--- src/rtl/fetch_pkg.sv ---
// cpu_types: shared fetch-stage types and constants
package cpu_types;
   typedef enum logic {S_REQ, S_WAIT} fetch_state_t;
   localparam logic [31:0] INSTR_ALIGN_MASK = 32'hFFFF_FFFC;
endpackage

--- src/rtl/fetch_if.sv ---
// fetch_if: instruction-memory request/response and decode-side buffer signals
interface fetch_if #(parameter int WIDTH = 32);
   logic mem_req, mem_ready, mem_rvalid, out_valid, out_ready;
   logic [WIDTH-1:0] mem_addr, mem_rdata, out_pc, out_instruction;
   modport master(
      output mem_req, mem_addr, out_valid, out_pc, out_instruction,
      input mem_ready, mem_rvalid, mem_rdata, out_ready
   );
   modport slave(
      input mem_req, mem_addr, out_valid, out_pc, out_instruction,
      output mem_ready, mem_rvalid, mem_rdata, out_ready
   );
endinterface

--- src/rtl/fetch_buffer.sv ---
// fetch_buffer: one-entry instruction holding register toward decode
module fetch_buffer #(parameter int WIDTH = 32) (
   input  logic clk,
   input  logic rst,
   input  logic flush,
   input  logic load,
   input  logic consume,
   input  logic [WIDTH-1:0] load_pc,
   input  logic [WIDTH-1:0] load_instruction,
   output logic valid,
   output logic [WIDTH-1:0] pc,
   output logic [WIDTH-1:0] instruction
);
   always_ff @(posedge clk)
      if (rst) begin
         valid <= 1'b0;
         pc <= '0;
         instruction <= '0;
      end else if (flush) valid <= 1'b0;
      else if (load) begin
         valid <= 1'b1;
         pc <= load_pc;
         instruction <= load_instruction;
      end else if (consume) valid <= 1'b0;
endmodule

--- src/rtl/fetch.sv ---
// fetch: owns the fetch PC, issues single-outstanding memory requests and
// discards wrong-path work on redirect
module fetch import cpu_types::*; #(
   parameter int WIDTH = 32,
   parameter logic [WIDTH-1:0] RESET_PC = '0
) (
   input logic clk,
   input logic rst,
   input logic jump,
   input logic [WIDTH-1:0] jump_pc,
   fetch_if.master bus
);
   fetch_state_t state, state_n;
   logic [WIDTH-1:0] pc, pc_n, req_pc;
   logic drop, drop_n, handshake, load;
   // a request only goes out when the buffer is guaranteed free next cycle
   assign bus.mem_req = !rst && state == S_REQ && (!bus.out_valid || bus.out_ready);
   assign bus.mem_addr = pc;
   assign handshake = bus.mem_req && bus.mem_ready;
   always_comb begin
      load = state == S_WAIT && bus.mem_rvalid && !drop && !jump;
      state_n = state == S_REQ ? (handshake ? S_WAIT : S_REQ) : (bus.mem_rvalid ? S_REQ : S_WAIT);
      drop_n = state == S_REQ ? handshake && jump : !bus.mem_rvalid && (drop || jump);
      pc_n = jump ? jump_pc & ~WIDTH'(~INSTR_ALIGN_MASK) : handshake ? pc + WIDTH'(4) : pc;
   end
   always_ff @(posedge clk)
      if (rst) begin
         state <= S_REQ;
         pc <= RESET_PC;
         drop <= 1'b0;
         req_pc <= '0;
      end else begin
         state <= state_n;
         pc <= pc_n;
         drop <= drop_n;
         if (handshake) req_pc <= pc;
      end
   fetch_buffer #(.WIDTH(WIDTH)) u_buf (
      .clk(clk),
      .rst(rst),
      .flush(jump),
      .load(load),
      .consume(bus.out_valid && bus.out_ready),
      .load_pc(req_pc),
      .load_instruction(bus.mem_rdata),
      .valid(bus.out_valid),
      .pc(bus.out_pc),
      .instruction(bus.out_instruction)
   );
endmodule

--- src/flat_wrapper.sv ---
// flat-port wrapper written by rule: the top's interface ports become plain ports
module fetch_flat import cpu_types::*;
#(
   parameter int WIDTH = 32,
   parameter logic [WIDTH-1:0] RESET_PC = '0
)
  (clk, rst, jump, jump_pc, bus_mem_req, bus_mem_addr, bus_out_valid, bus_out_pc, bus_out_instruction, bus_mem_ready, bus_mem_rvalid, bus_mem_rdata, bus_out_ready);
  fetch_if #(.WIDTH(WIDTH)) bus_i ();
  input logic clk;
  input logic rst;
  input logic jump;
  input logic [WIDTH-1:0] jump_pc;
  output wire logic [$bits(bus_i.mem_req)-1:0] bus_mem_req;
  output wire logic [$bits(bus_i.mem_addr)-1:0] bus_mem_addr;
  output wire logic [$bits(bus_i.out_valid)-1:0] bus_out_valid;
  output wire logic [$bits(bus_i.out_pc)-1:0] bus_out_pc;
  output wire logic [$bits(bus_i.out_instruction)-1:0] bus_out_instruction;
  input wire logic [$bits(bus_i.mem_ready)-1:0] bus_mem_ready;
  input wire logic [$bits(bus_i.mem_rvalid)-1:0] bus_mem_rvalid;
  input wire logic [$bits(bus_i.mem_rdata)-1:0] bus_mem_rdata;
  input wire logic [$bits(bus_i.out_ready)-1:0] bus_out_ready;
  assign bus_mem_req = bus_i.mem_req;
  assign bus_mem_addr = bus_i.mem_addr;
  assign bus_out_valid = bus_i.out_valid;
  assign bus_out_pc = bus_i.out_pc;
  assign bus_out_instruction = bus_i.out_instruction;
  assign bus_i.mem_ready = bus_mem_ready;
  assign bus_i.mem_rvalid = bus_mem_rvalid;
  assign bus_i.mem_rdata = bus_mem_rdata;
  assign bus_i.out_ready = bus_out_ready;
  fetch #(.WIDTH(WIDTH), .RESET_PC(RESET_PC)) u_core (.clk(clk), .rst(rst), .jump(jump), .jump_pc(jump_pc), .bus(bus_i));
endmodule
--- config.mk ---
export PLATFORM = ihp-sg13g2
export DESIGN_NAME = fetch_flat
export DESIGN_NICKNAME = d
export VERILOG_FILES = /design/src/rtl/fetch_pkg.sv /design/src/rtl/fetch_if.sv /design/src/rtl/fetch_buffer.sv /design/src/rtl/fetch.sv /design/src/flat_wrapper.sv
export SDC_FILE = /design/constraint.sdc
export NUM_CORES = 1
export LEC_CHECK = 0
export ABC_AREA = 1
export BUFFER_PORTS_ARGS = -buffer_cell sg13g2_buf_2
export CAP_MARGIN = 20
export CORE_UTILIZATION = 25
export DETAILED_ROUTE_END_ITERATION = 8
export PLACE_DENSITY = 0.5
export SYNTH_ARGS = -nofsm -noshare
export SYNTH_HDL_FRONTEND = slang
export SYNTH_HIERARCHICAL = 1
export SYNTH_SLANG_ARGS = --single-unit
--- constraint.sdc ---
create_clock -name clk -period 6.1 [get_ports clk]
set_clock_uncertainty 0.05 [all_clocks]
set_input_delay 0.915 -clock clk [delete_from_list [all_inputs] [get_ports clk]]
set_output_delay 0.915 -clock clk [all_outputs]
set_load 0.02 [all_outputs]
==> metrics.md, run 1 <==
| Metric | Value |
|---|---|
| Die Y | 256.8 µm |
| Number of fill cells in the layout | 3297 |
| Max-fanout violation count | 1 |
| Iter 0 DRT Violations | 186 |
| Metal3 Wirelength | 12460 µm |
| CTS sink count | 127 |
| Die area | 65940 µm² |
| Worst slew margin | 85.22% |
| Crit share post-route | 48.29% |
| Synthesis-to-finish area growth | 28.36% |
| Post-route ant nets | 0 |
| CP Cell Sequence | nand3_1 > nor3_2 > nand4_1 > nor3_2 > nand4_1 > nor3_2 > nand4_1 > nor3_2 > nand4_1 > nor3_2 > nand3_1 > nand2_1 > nand3_1 > a21oi_1 |
| Drt wl/cell | 23.69 µm |
| Required @ worst endpoint | 6.29 ns |
| Final setup vio count | 0 |
| P_leak | 2122 nW |
| Hold Crit Class | register to register |
| Min-delay src | u_core/req_pc[18] |
| Slowest cell on the critical path | nand4_1 |
| Max-slew violation count | 0 |
| WP data arrival | 3.14 ns |
| Status | finished, violations left |
| Type of the worst setup path | register to register |
| Upper clock frequency limit | 339.5 MHz |
| Via density | 4.845 |
| TAP cells | 0 |
| Worst skew pair latency | 0.37 ns |
| Synth top area share | 50.59% |
| Root Buffer Master | buf_8 |
| Synthesized cell area | 12300 µm² |
| Pwr per Cell Area | 151.6 nW/µm² |
| Routed Wire Length | 26610 µm |
| Most used DFF post-synth | dfrbpq_1 |
| Core footprint | 48510 µm² |
| RR Endpoint | u_core/bus.mem_addr[31] |
| Pin count of the biggest net entering global routing | 17 |
| H-tree depth | 5 |
| Ant. Diodes | 0 |
| CP most frequent cell | nor3_2 |
| Routability cong. | 0.5064 |
| First-pass GRT wire length | 39900 µm |
| Initial antenna violation count | 0 |
| Crit-path leading delay family | simple AND/OR/NAND/NOR gates |
| GRT overflow | 0 |
| Share of layout cells above drive strength 1 | 28.94% |
| CP endpoint kind | register |
| Worst Hold Path EP | u_core/req_pc[18] |
| Max stage delay on crit path | 0.31 ns |
| # IOs | 168 |
| Crit path time final | 2.946 ns |
| Placed instance area | 14280 µm² |
| Worst-margin pin slew | 0.3707 ns |
| VDD IR-drop max | 1.745 mV |
| Seq/Total Area, Yosys | 50.59% |
| Hold-fix buffers, CTS | 0 |
| Chip Width | 256.8 µm |
| Critical R2R Launch | u_core/bus.mem_addr[4] |
| FF-to-FF setup slack | 3.15 ns |
| Post-synthesis register bit count | 127 |
| Final net count | 1194 |
| Syn_area_per_cell | 15.97 µm² |
| R2R cell count | 14 |
| Synth unique cells | 28 |
| Post-cts sizing count | 0 |
| Post-CTS Setup Inserts | 0 |
| Fin area | 15790 µm² |
| Largest cells by area after synthesis | dfrbpq_1 (51%), nand2_2 (7.1%), nand2_1 (5.2%), inv_1 (4.8%), nand3_1 (4.1%) |
| FP Rows | 58 |
| Detailed Routing Iterations Pass 1 | 4 |
| Hold path cells | 2 |
| Mapped Cells | 770 |
| Initial Util | 25.35% |
| CTS buffer count | 49 |
| Worst Path Buf+Inv | 0 |
| GRT Total Usage | 5.372% |
| Failing checks | fanout limit |
| Clock Pin Slew Worst Setup and Hold Paths | 0.03 ns |
| Crit Path Max Fanout | 6 |
| Number of global-route vias before repair | 5838 |
| CTS tree | built |
| Vias | 5441 |
| Max-cap violation count | 0 |
| Largest area contributor in the netlist | dfrbpq_1 |
| Setup TNS | 0 ns |
| DRC Markers | 0 |
| Longest Clk Path Bufs | 3 |
| Endpoints failing hold | 0 |
| Synthesis warning total | 5 |
| Routed wl Metal4 | 528 µm |
| Wire length on Metal2 | 13620 µm |
| Unrepaired setup endpoints after global routing | no |
| HPWL Detailed | 21090 µm |
| Startpoint Class | register |
| IO buf count | 163 |
area by class of cell:
type                    instances  area (µm²)  area share [%]
clock buffers                  49        1504           9.529
clock inverters                 1       5.443         0.03448
inverters                     111       611.5           3.874
multi-input cells             485        4607           29.18
flip-flops and latches        127        6222           39.41
tie cells                     131       950.7           6.023
repair buffers                219        1885           11.94
registers in the layout (all words and copies together) (netlist names):
name / cells
u_core/bus.mem_addr: 30
u_core/drop: 1
u_core/req_pc: 30
u_core/state: 1
u_core/u_buf/instruction: 32
u_core/u_buf/pc: 32
u_core/u_buf/valid: 1
cells in the mapped netlist, drive strengths merged, types with 2 or more instances:
library cell  count
nand2           168
dfrbpq          127
inv             111
nand2b           66
nor2b            66
nand3            55
buf              44
o21ai            37
a21oi            36
a22oi            23
nor2             13
nor3              9
xnor2             6
nand4             5
tiehi             2
through the flow:
stage / setup slack (ns) / cells / total power [mW] / util (%) / hold WS [ns]
CTS: 3.157 / 1123 / 2.418 / 32.54 / 0.2405
global placement: 3.156 / 1073 / 1.304 / 29.43 / 0.2312
detailed placement: 3.161 / 1073 / 1.304 / 29.43 / 0.2343
global route: 2.770 / 1123 / 2.475 / 32.54 / 0.2465
finish: 3.154 / 1123 / 2.393 / 32.54 / 0.2379
floorplan: 3.724 / 898 / 1.259 / - / 0.2199
report_power, final:
part	switching, mW	internal, mW
Combinational	0.0718	0.0486
Clock	0.321	0.776
Sequential	0.0118	1.16
cells by family (layout without fill, tap and decap cells):
logic type / Yosys count / in the layout / synth area share (%)
AOI/OAI and AO/OA: 96 / 96 / 7.415
xor gates and xnor gates: 7 / 7 / 0.8263
buffers and inverters: 155 / 380 / 11.77
DFF: 127 / 127 / 50.59
other: 3 / 131 / 0.1771
and+or+nand+nor: 382 / 382 / 29.21
worst max path at each step:
stage                           start                      end  slack [ns]  cells after the start
6_report       u_core/bus.mem_addr[4]  u_core/bus.mem_addr[31]        3.15                     14
5_1_grt        u_core/bus.mem_addr[2]  u_core/bus.mem_addr[31]        2.77                     14
4_1_cts        u_core/bus.mem_addr[4]  u_core/bus.mem_addr[31]        3.16                     14
3_5_place_dp   u_core/bus.mem_addr[4]  u_core/bus.mem_addr[31]        3.16                     14
3_3_place_gp   u_core/bus.mem_addr[4]  u_core/bus.mem_addr[31]        3.16                     14
2_1_floorplan                     rst              bus_mem_req        3.72                      4
cells in the final DEF, fill, tap and decap left out:
cell,count
inv_1,110
tielo,4
a21oi_1,36
nor3_2,5
nand2_1,88
o21ai_1,37
nor3_1,4
nand2_2,80
buf_2,163
nand4_1,5
nand2b_2,14
inv_2,1
buf_16,16
nor2b_1,55
a22oi_1,23
dfrbpq_1,127
nor2b_2,11
nand3_1,55
buf_1,56
nand2b_1,52
nor2_1,12
inv_4,1
xnor2_1,6
tiehi,127
buf_8,33
xor2_1,1
nor2_2,1
per-layer routing:
metal   vias to the layer above  track usage, %  share of wire, %
Metal5                        -               0                 0
Metal4                        0          0.1709               2.0
Metal2                     2321           12.27                51
Metal3                       46           9.310                47
Metal1                     3074               -                 -
worst register-to-register path: cells and delay by family, from the launching register on:
family | cells | stage delay, ns
flip-flops | 1 | 0.21
AO/OA/AOI/OAI | 1 | 0.07
AND/OR/NAND/NOR | 13 | 2.48
Note: power is estimated with default switching activity, not from simulation.
==> run 2: changes to the inputs <==
- clock period: 6.1 -> 3 ns (I/O delays scaled with it)
==> metrics.md, run 2 (synthesis gave the netlist of run 1 again) <==
| Metric | Value |
|---|---|
| Area of the multi-input gates | 4607 µm² (unchanged) |
| Type of the worst setup path | register to register (unchanged) |
| HPWL Detailed | 21210 µm (was 21090 µm) |
| Worst-margin pin slew | 0.3646 ns (was 0.3707 ns) |
| Hold path cells | 2 (unchanged) |
| Post-cts sizing count | 0 (unchanged) |
| Number of fill cells in the layout | 3310 (was 3297) |
| Most frequent cells in the layout | buf_2 (164), dfrbpq_1 (127), tiehi (127) (was buf_2 (163), dfrbpq_1 (127), tiehi (127)) |
| Min-delay src | u_core/req_pc[25] (was u_core/req_pc[18]) |
| Setup TNS | 0 ns (unchanged) |
| FP Rows | 58 (unchanged) |
| Number of global-route vias before repair | 5896 (was 5838) |
| Critical R2R Launch | u_core/bus.mem_addr[4] (unchanged) |
| Worst skew pair latency | 0.37 ns (about the same) |
| Max-cap violation count | 0 (unchanged) |
| Commonest non-fill, non-tap cell in the layout | buf_2 (unchanged) |
| Longest Clk Path Bufs | 3 (unchanged) |
| Failing checks | fanout limit (unchanged) |
| H-tree depth | 5 (unchanged) |
| Via density | 4.843 (was 4.845) |
| Crit Path Max Fanout | 6 (unchanged) |
| Die area | 65940 µm² (unchanged) |
| CP endpoint kind | register (unchanged) |
| GRT Total Usage | 5.460% (was 5.372%) |
| Upper clock frequency limit | 375.1 MHz (was 339.5 MHz) |
| Pwr per Cell Area | 305.8 nW/µm² (was 151.6 nW/µm²) |
| Register area | 6222 µm² (unchanged) |
| Final net count | 1208 (was 1194) |
| Endpoints failing hold | 0 (unchanged) |
| VDD IR-drop max | 5.331 mV (was 1.745 mV) |
| CTS buffer count | 49 (unchanged) |
| Max-fanout violation count | 1 (unchanged) |
| Core footprint | 48510 µm² (unchanged) |
| Crit path launch | u_core/bus.mem_addr[4] (unchanged) |
| Iter 0 DRT Violations | 234 (was 186) |
| GRT overflow | 0 (unchanged) |
| Hold Crit Class | register to register (unchanged) |
| Metal3 Resource Use GR | 9.269% (was 9.310%) |
| Root Buffer Master | buf_8 (unchanged) |
| Crit share post-route | 88.87% (was 48.29%) |
| FF-to-FF setup slack | 0.33 ns (was 3.15 ns) |
| First-pass GRT wire length | 40420 µm (was 39900 µm) |
| Clock Pin Slew Worst Setup and Hold Paths | 0.02 ns (was 0.03 ns) |
| Final setup vio count | 0 (unchanged) |
| Post-route ant nets | 0 (unchanged) |
| TAP cells | 0 (unchanged) |
| R2R cell count | 15 (was 14) |
| CTS tree | built (unchanged) |
| Initial antenna violation count | 0 (unchanged) |
| RR Endpoint | u_core/bus.mem_addr[31] (unchanged) |
| Status | finished, violations left (unchanged) |
| Metal2 usage | 12.89% (was 12.27%) |
| Detailed Routing Iterations Pass 1 | 4 (unchanged) |
| Top Usage Layer GRT | Metal2 (unchanged) |
| Post-CTS Setup Inserts | 0 (unchanged) |
| # IOs | 168 (unchanged) |
| Chip Width | 256.8 µm (unchanged) |
| Final core occ | 32.77% (was 32.54%) |
| IO buf count | 163 (unchanged) |
| Die Y | 256.8 µm (unchanged) |
| Synthesis-to-finish area growth | 29.26% (was 28.36%) |
| P_leak | 2111 nW (was 2122 nW) |
| Ant. Diodes | 0 (unchanged) |
| Worst slew margin | 85.46% (was 85.22%) |
| Drt wl/cell | 23.80 µm (was 23.69 µm) |
| Share of layout cells above drive strength 1 | 28.76% (was 28.94%) |
| Initial Util | 25.35% (unchanged) |
| Unrepaired setup endpoints after global routing | no (unchanged) |
| Metal4 usage | 0% (was 0.1709%) |
| Required @ worst endpoint | 3.19 ns (was 6.29 ns) |
| Largest registers | u_core/u_buf/instruction x32, u_core/u_buf/pc x32 (unchanged) |
| DRC Markers | 0 (unchanged) |
| WP data arrival | 2.85 ns (was 3.14 ns) |
| Vias | 5506 (was 5441) |
| Pin count of the biggest net entering global routing | 17 (unchanged) |
| Hold-fix buffers, CTS | 0 (unchanged) |
| Crit path time final | 2.666 ns (was 2.946 ns) |
| Worst Hold Path EP | u_core/req_pc[25] (was u_core/req_pc[18]) |
| Routability cong. | 0.4988 (was 0.5064) |
| Max-slew violation count | 0 (unchanged) |
| Startpoint Class | register (unchanged) |
| Routed Wire Length | 27070 µm (was 26610 µm) |
| CTS sink count | 127 (unchanged) |
## run 2: cell count changes in the layout (fill, tap and decap cells not counted)
cell,change
buf_1,+12
buf_2,+1
buf_4,+1
## run 2: area by class of cell
type	count	area share (%)
Clock inverter	1	0.03424
Multi-Input combinational cell	485	28.98
Timing Repair Buffer	233	12.56
Sequential cell	127	39.14
Tie cell	131	5.981
Clock buffer	49	9.462
Inverter	111	3.847
## run 2: critical path: stages, from the launching register on
cell and delay [ns]:
dfrbpq_1 0.22, nand3_1 0.20, nor3_2 0.14, nand4_1 0.19
nor3_2 0.15, nand4_1 0.24, nor3_2 0.17, nand4_1 0.26
nor3_2 0.18, nand4_1 0.15, buf_4 0.12, nor3_2 0.16
nand3_1 0.11, nand2_1 0.05, nand3_1 0.07, a21oi_1 0.07
## run 2: power breakdown
group,total (mW),internal (mW),switching (mW)
combinational,0.250,0.101,0.149
clock,2.23,1.58,0.645
sequential,2.38,2.36,0.0241
## run 2: stage by stage
step	area, µm²	power (mW)	hold WS (ns)	setup slack [ns]	cells
3_3_place_gp	14360	2.656	0.2331	0.2517	1085
3_5_place_dp	14360	2.656	0.2334	0.1831	1085
5_1_grt	15900	5.049	0.1886	0.02316	1137
2_1_floorplan	13230	2.560	0.2199	0.6462	898
4_1_cts	15870	4.918	0.1947	0.1953	1135
6_report	15900	4.861	0.2382	0.3338	1137
## run 2: worst max path at each step
| stage | endpoint | cells after the start |
|---|---|---|
| after global routing | u_core/bus.mem_addr[31] | 15 |
| after floorplan | u_core/bus.mem_addr[31] | 14 |
| after global placement | u_core/bus.mem_addr[29] | 14 |
| after CTS | u_core/bus.mem_addr[31] | 14 |
| final | u_core/bus.mem_addr[31] | 15 |
| after detailed placement | u_core/bus.mem_addr[31] | 14 |
## run 2: metal layers
metal / wire (µm) / part of all wire, %
Metal2: 14400 / 53
Metal5: 0 / 0
Metal4: 292 / 1.1
Metal3: 12370 / 46
==> run 3: changes to the inputs <==
- ABC_AREA: 1 -> not set
==> metrics.md, run 3 <==
| Metric | Value |
|---|---|
| Most numerous cell in the Yosys netlist | nor2b_1 (was dfrbpq_1) |
| Worst slew margin | 84.47% (was 85.46%) |
| Post-route ant nets | 0 (unchanged) |
| First-pass GRT wire length | 39380 µm (was 40420 µm) |
| CP endpoint kind | register (unchanged) |
| Max-cap violation count | 0 (unchanged) |
| Syn_area_per_cell | 18.51 µm² (was 15.97 µm²) |
| Hold path cells | 3 (was 2) |
| CTS tree | built (unchanged) |
| Synthesized cell area | 11960 µm² (was 12300 µm²) |
| Unrepaired setup endpoints after global routing | no (unchanged) |
| Worst-margin pin slew | 0.3895 ns (was 0.3646 ns) |
| Synth top area share | 52.03% (was 50.59%) |
| Post-CTS Setup Inserts | 0 (unchanged) |
| Seq/Total Area, Yosys | 52.03% (was 50.59%) |
| Largest cells by area after synthesis | dfrbpq_1 (52%), mux2_1 (10%), nor2b_1 (9.9%), o21ai_1 (4.5%), nand2_1 (3.8%) (was dfrbpq_1 (51%), nand2_2 (7.1%), nand2_1 (5.2%), inv_1 (4.8%), nand3_1 (4.1%)) |
| Placed instance area | 14040 µm² (was 14360 µm²) |
| Largest area contributor in the netlist | dfrbpq_1 (unchanged) |
| Crit share post-route | 58.02% (was 88.87%) |
| Synth unique cells | 31 (was 28) |
| Initial antenna violation count | 0 (unchanged) |
| Max-fanout violation count | 1 (unchanged) |
| Detailed Routing Iterations Pass 1 | 4 (unchanged) |
| DRC Markers | 0 (unchanged) |
| Crit Path Max Fanout | 8 (was 6) |
| Via density | 5.093 (was 4.843) |
| TAP cells | 0 (unchanged) |
| Endpoints failing hold | 0 (unchanged) |
| Iter 0 DRT Violations | 154 (was 234) |
| Synthesis warning total | 5 (unchanged) |
| FF-to-FF setup slack | 1.26 ns (was 0.33 ns) |
| Drt wl/cell | 26.54 µm (was 23.80 µm) |
| Ant. Diodes | 0 (unchanged) |
| Worst Hold Path EP | u_core/bus.mem_addr[8] (was u_core/req_pc[25]) |
| Synthesis-to-finish area growth | 30.08% (was 29.26%) |
| Failing checks | fanout limit (unchanged) |
| Slowest cell on the critical path | nand3_1 (was nand4_1) |
| CP most frequent cell | buf_1 (was nor3_2) |
| Vias | 5078 (was 5506) |
| Startpoint Class | register (unchanged) |
| Max stage delay on crit path | 0.32 ns (was 0.26 ns) |
| Root Buffer Master | buf_8 (unchanged) |
| Pwr per Cell Area | 312.7 nW/µm² (was 305.8 nW/µm²) |
| R2R cell count | 7 (was 15) |
| Upper clock frequency limit | 574.5 MHz (was 375.1 MHz) |
| GRT Total Usage | 5.466% (was 5.460%) |
| CTS sink count | 127 (unchanged) |
| Fin area | 15550 µm² (was 15900 µm²) |
| Most instantiated cells after synthesis | nor2b_1 (131), dfrbpq_1 (127), mux2_1 (67) (was dfrbpq_1 (127), inv_1 (109), nand2_1 (88)) |
| Hold Crit Class | input pin to register (was register to register) |
| Hold-fix buffers, CTS | 0 (unchanged) |
| VDD IR-drop max | 4.695 mV (was 5.331 mV) |
| Number of fill cells in the layout | 3141 (was 3310) |
| Type of the worst setup path | register to register (unchanged) |
| GRT overflow | 0 (unchanged) |
| Most frequent cells in the layout | buf_2 (164), nor2b_1 (131), dfrbpq_1 (127), tiehi (127), mux2_1 (67) (was buf_2 (164), dfrbpq_1 (127), tiehi (127)) |
| Largest registers | u_core/u_buf/instruction x32, u_core/u_buf/pc x32 (unchanged) |
| Initial Util | 25.41% (was 25.35%) |
| Most used DFF post-synth | dfrbpq_1 (unchanged) |
| Status | finished, violations left (unchanged) |
| Crit path time final | 1.741 ns (was 2.666 ns) |
| Max-slew violation count | 0 (unchanged) |
| Share of layout cells above drive strength 1 | 22.07% (was 28.76%) |
| Required @ worst endpoint | 3.18 ns (was 3.19 ns) |
| WP data arrival | 1.92 ns (was 2.85 ns) |
| Post-synthesis register bit count | 127 (unchanged) |
| Mapped Cells | 646 (was 770) |
| Die area | 64360 µm² (was 65940 µm²) |
| HPWL Detailed | 20870 µm (was 21210 µm) |
| # IOs | 168 (unchanged) |
| Routability cong. | 0.5156 (was 0.4988) |
| CTS buffer count | 49 (unchanged) |
| Critical R2R Launch | u_core/bus.mem_addr[3] (was u_core/bus.mem_addr[4]) |
| P_leak | 2040 nW (was 2111 nW) |
| Chip Width | 253.7 µm (was 256.8 µm) |
| Setup TNS | 0 ns (unchanged) |
| Longest Clk Path Bufs | 3 (unchanged) |
| RR Endpoint | u_core/bus.mem_addr[27] (was u_core/bus.mem_addr[31]) |
| Pin count of the biggest net entering global routing | 17 (unchanged) |
| Commonest non-fill, non-tap cell in the layout | buf_2 (unchanged) |
| H-tree depth | 5 (unchanged) |
| Core footprint | 47060 µm² (was 48510 µm²) |
| CP Cell Sequence | and3_1 > nand3_1 > buf_1 > buf_1 > nor4_1 > xnor2_1 > a21oi_1 (was nand3_1 > nor3_2 > nand4_1 > nor3_2 > nand4_1 > nor3_2 > nand4_1 > nor3_2 > nand4_1 > buf_4 > nor3_2 > nand3_1 > nand2_1 > nand3_1 > a21oi_1) |
| Die Y | 253.7 µm (was 256.8 µm) |
| Final setup vio count | 0 (unchanged) |
| Min-delay src | jump_pc[8] (was u_core/req_pc[25]) |
| Worst skew pair latency | 0.38 ns (was 0.37 ns) |
| Worst Path Buf+Inv | 2 (was 1) |
| Post-cts sizing count | 0 (unchanged) |
| Routed Wire Length | 26470 µm (was 27070 µm) |
| IO buf count | 163 (unchanged) |
| FP Rows | 57 (was 58) |
| Clock Pin Slew Worst Setup and Hold Paths | 0.03 ns (was 0.02 ns) |
| Final net count | 1068 (was 1208) |
| Number of global-route vias before repair | 5468 (was 5896) |
| Crit-path leading delay family | simple AND/OR/NAND/NOR gates (unchanged) |
==> run 3: cell count changes after synthesis, sizes merged, moves of 9 or more <==
cell / previous run / this run
a21oi: 36 / 24
a22oi: 23 / 0
and2: 0 / 9
buf: 44 / 55
inv: 111 / 10
mux2: 0 / 68
nand2: 168 / 62
nand2b: 66 / 3
nand3: 55 / 15
nor2b: 66 / 132
nor4: 0 / 18
o21ai: 37 / 59
xnor2: 6 / 19
==> run 3: cells by family (layout without fill, tap and decap cells) <==
logic type / Yosys count / after routing / share of synthesized area (%)
AO/OA/AOI/OAI: 84 / 84 / 6.404
AND/OR/NAND/NOR: 276 / 276 / 21.15
other: 3 / 131 / 0.1821
XOR/XNOR: 23 / 23 / 2.792
buffers and inverters: 65 / 288 / 7.102
flip-flops: 127 / 127 / 52.03
multiplexers: 68 / 68 / 10.33
==> run 3: per-stage QoR <==
| step | cells | setup slack [ns] | utilization [%] | total power, mW | hold slack (ns) |
|---|---|---|---|---|---|
| 3_5_place_dp | 947 | 0.9302 | 29.84 | 2.656 | 0.2306 |
| 4_1_cts | 997 | 1.224 | 33.05 | 4.915 | 0.1954 |
| 2_1_floorplan | 774 | 1.367 | - | 2.565 | 0.2146 |
| 3_3_place_gp | 947 | 0.8984 | 29.84 | 2.655 | 0.2283 |
| 5_1_grt | 997 | 1.032 | 33.05 | 5.041 | 0.1820 |
| 6_report | 997 | 1.259 | 33.05 | 4.864 | 0.2146 |
==> run 3: per-layer routing <==
layer / vias to the layer above / routed length, µm / GRT usage [%]
Metal1: 2843 / - / -
Metal2: 2212 / 13250 / 12.15
Metal5: - / 0 / 0
Metal4: 0 / 103 / 0
Metal3: 23 / 13110 / 9.888
==> run 3: power breakdown <==
| part | total, mW | switching [mW] | internal, mW |
|---|---|---|---|
| Combinational | 0.244 | 0.140 | 0.104 |
| Sequential | 2.39 | 0.0315 | 2.36 |
| Clock | 2.23 | 0.648 | 1.58 |
| Total | 4.86 | 0.820 | 4.04 |
==> run 3: worst max-delay path by stage <==
stage | cells after the start | from | slack (ns) | to
final | 7 | u_core/bus.mem_addr[3] | 1.26 | u_core/bus.mem_addr[27]
after global routing | 7 | u_core/u_buf/valid | 1.03 | u_core/bus.mem_addr[27]
after floorplan | 8 | jump | 1.37 | u_core/u_buf/instruction[10]
after global placement | 8 | rst | 0.90 | u_core/bus.mem_addr[27]
after CTS | 7 | u_core/bus.mem_addr[3] | 1.22 | u_core/bus.mem_addr[27]
after detailed placement | 8 | rst | 0.93 | u_core/bus.mem_addr[27]
==> run 3: final cells by class <==
type / instances / area [µm²] / share of cell area [%]
multi-input cells: 451 / 4864 / 31.28
tie cells: 131 / 950.7 / 6.113
inverters: 10 / 54.43 / 0.3500
repair buffers: 228 / 1952 / 12.55
clock buffers: 49 / 1504 / 9.671
clock inverters: 1 / 5.443 / 0.03500
flip-flops and latches: 127 / 6222 / 40.00
==> run 3: worst reg2reg max path: cells and delay by family, from the launching register on <==
kind / cells / stage delay [ns]
buffers and inverters: 2 / 0.39
DFF: 1 / 0.24
xor gates and xnor gates: 1 / 0.15
AOI/OAI and AO/OA: 1 / 0.09
and+or+nand+nor: 3 / 0.70
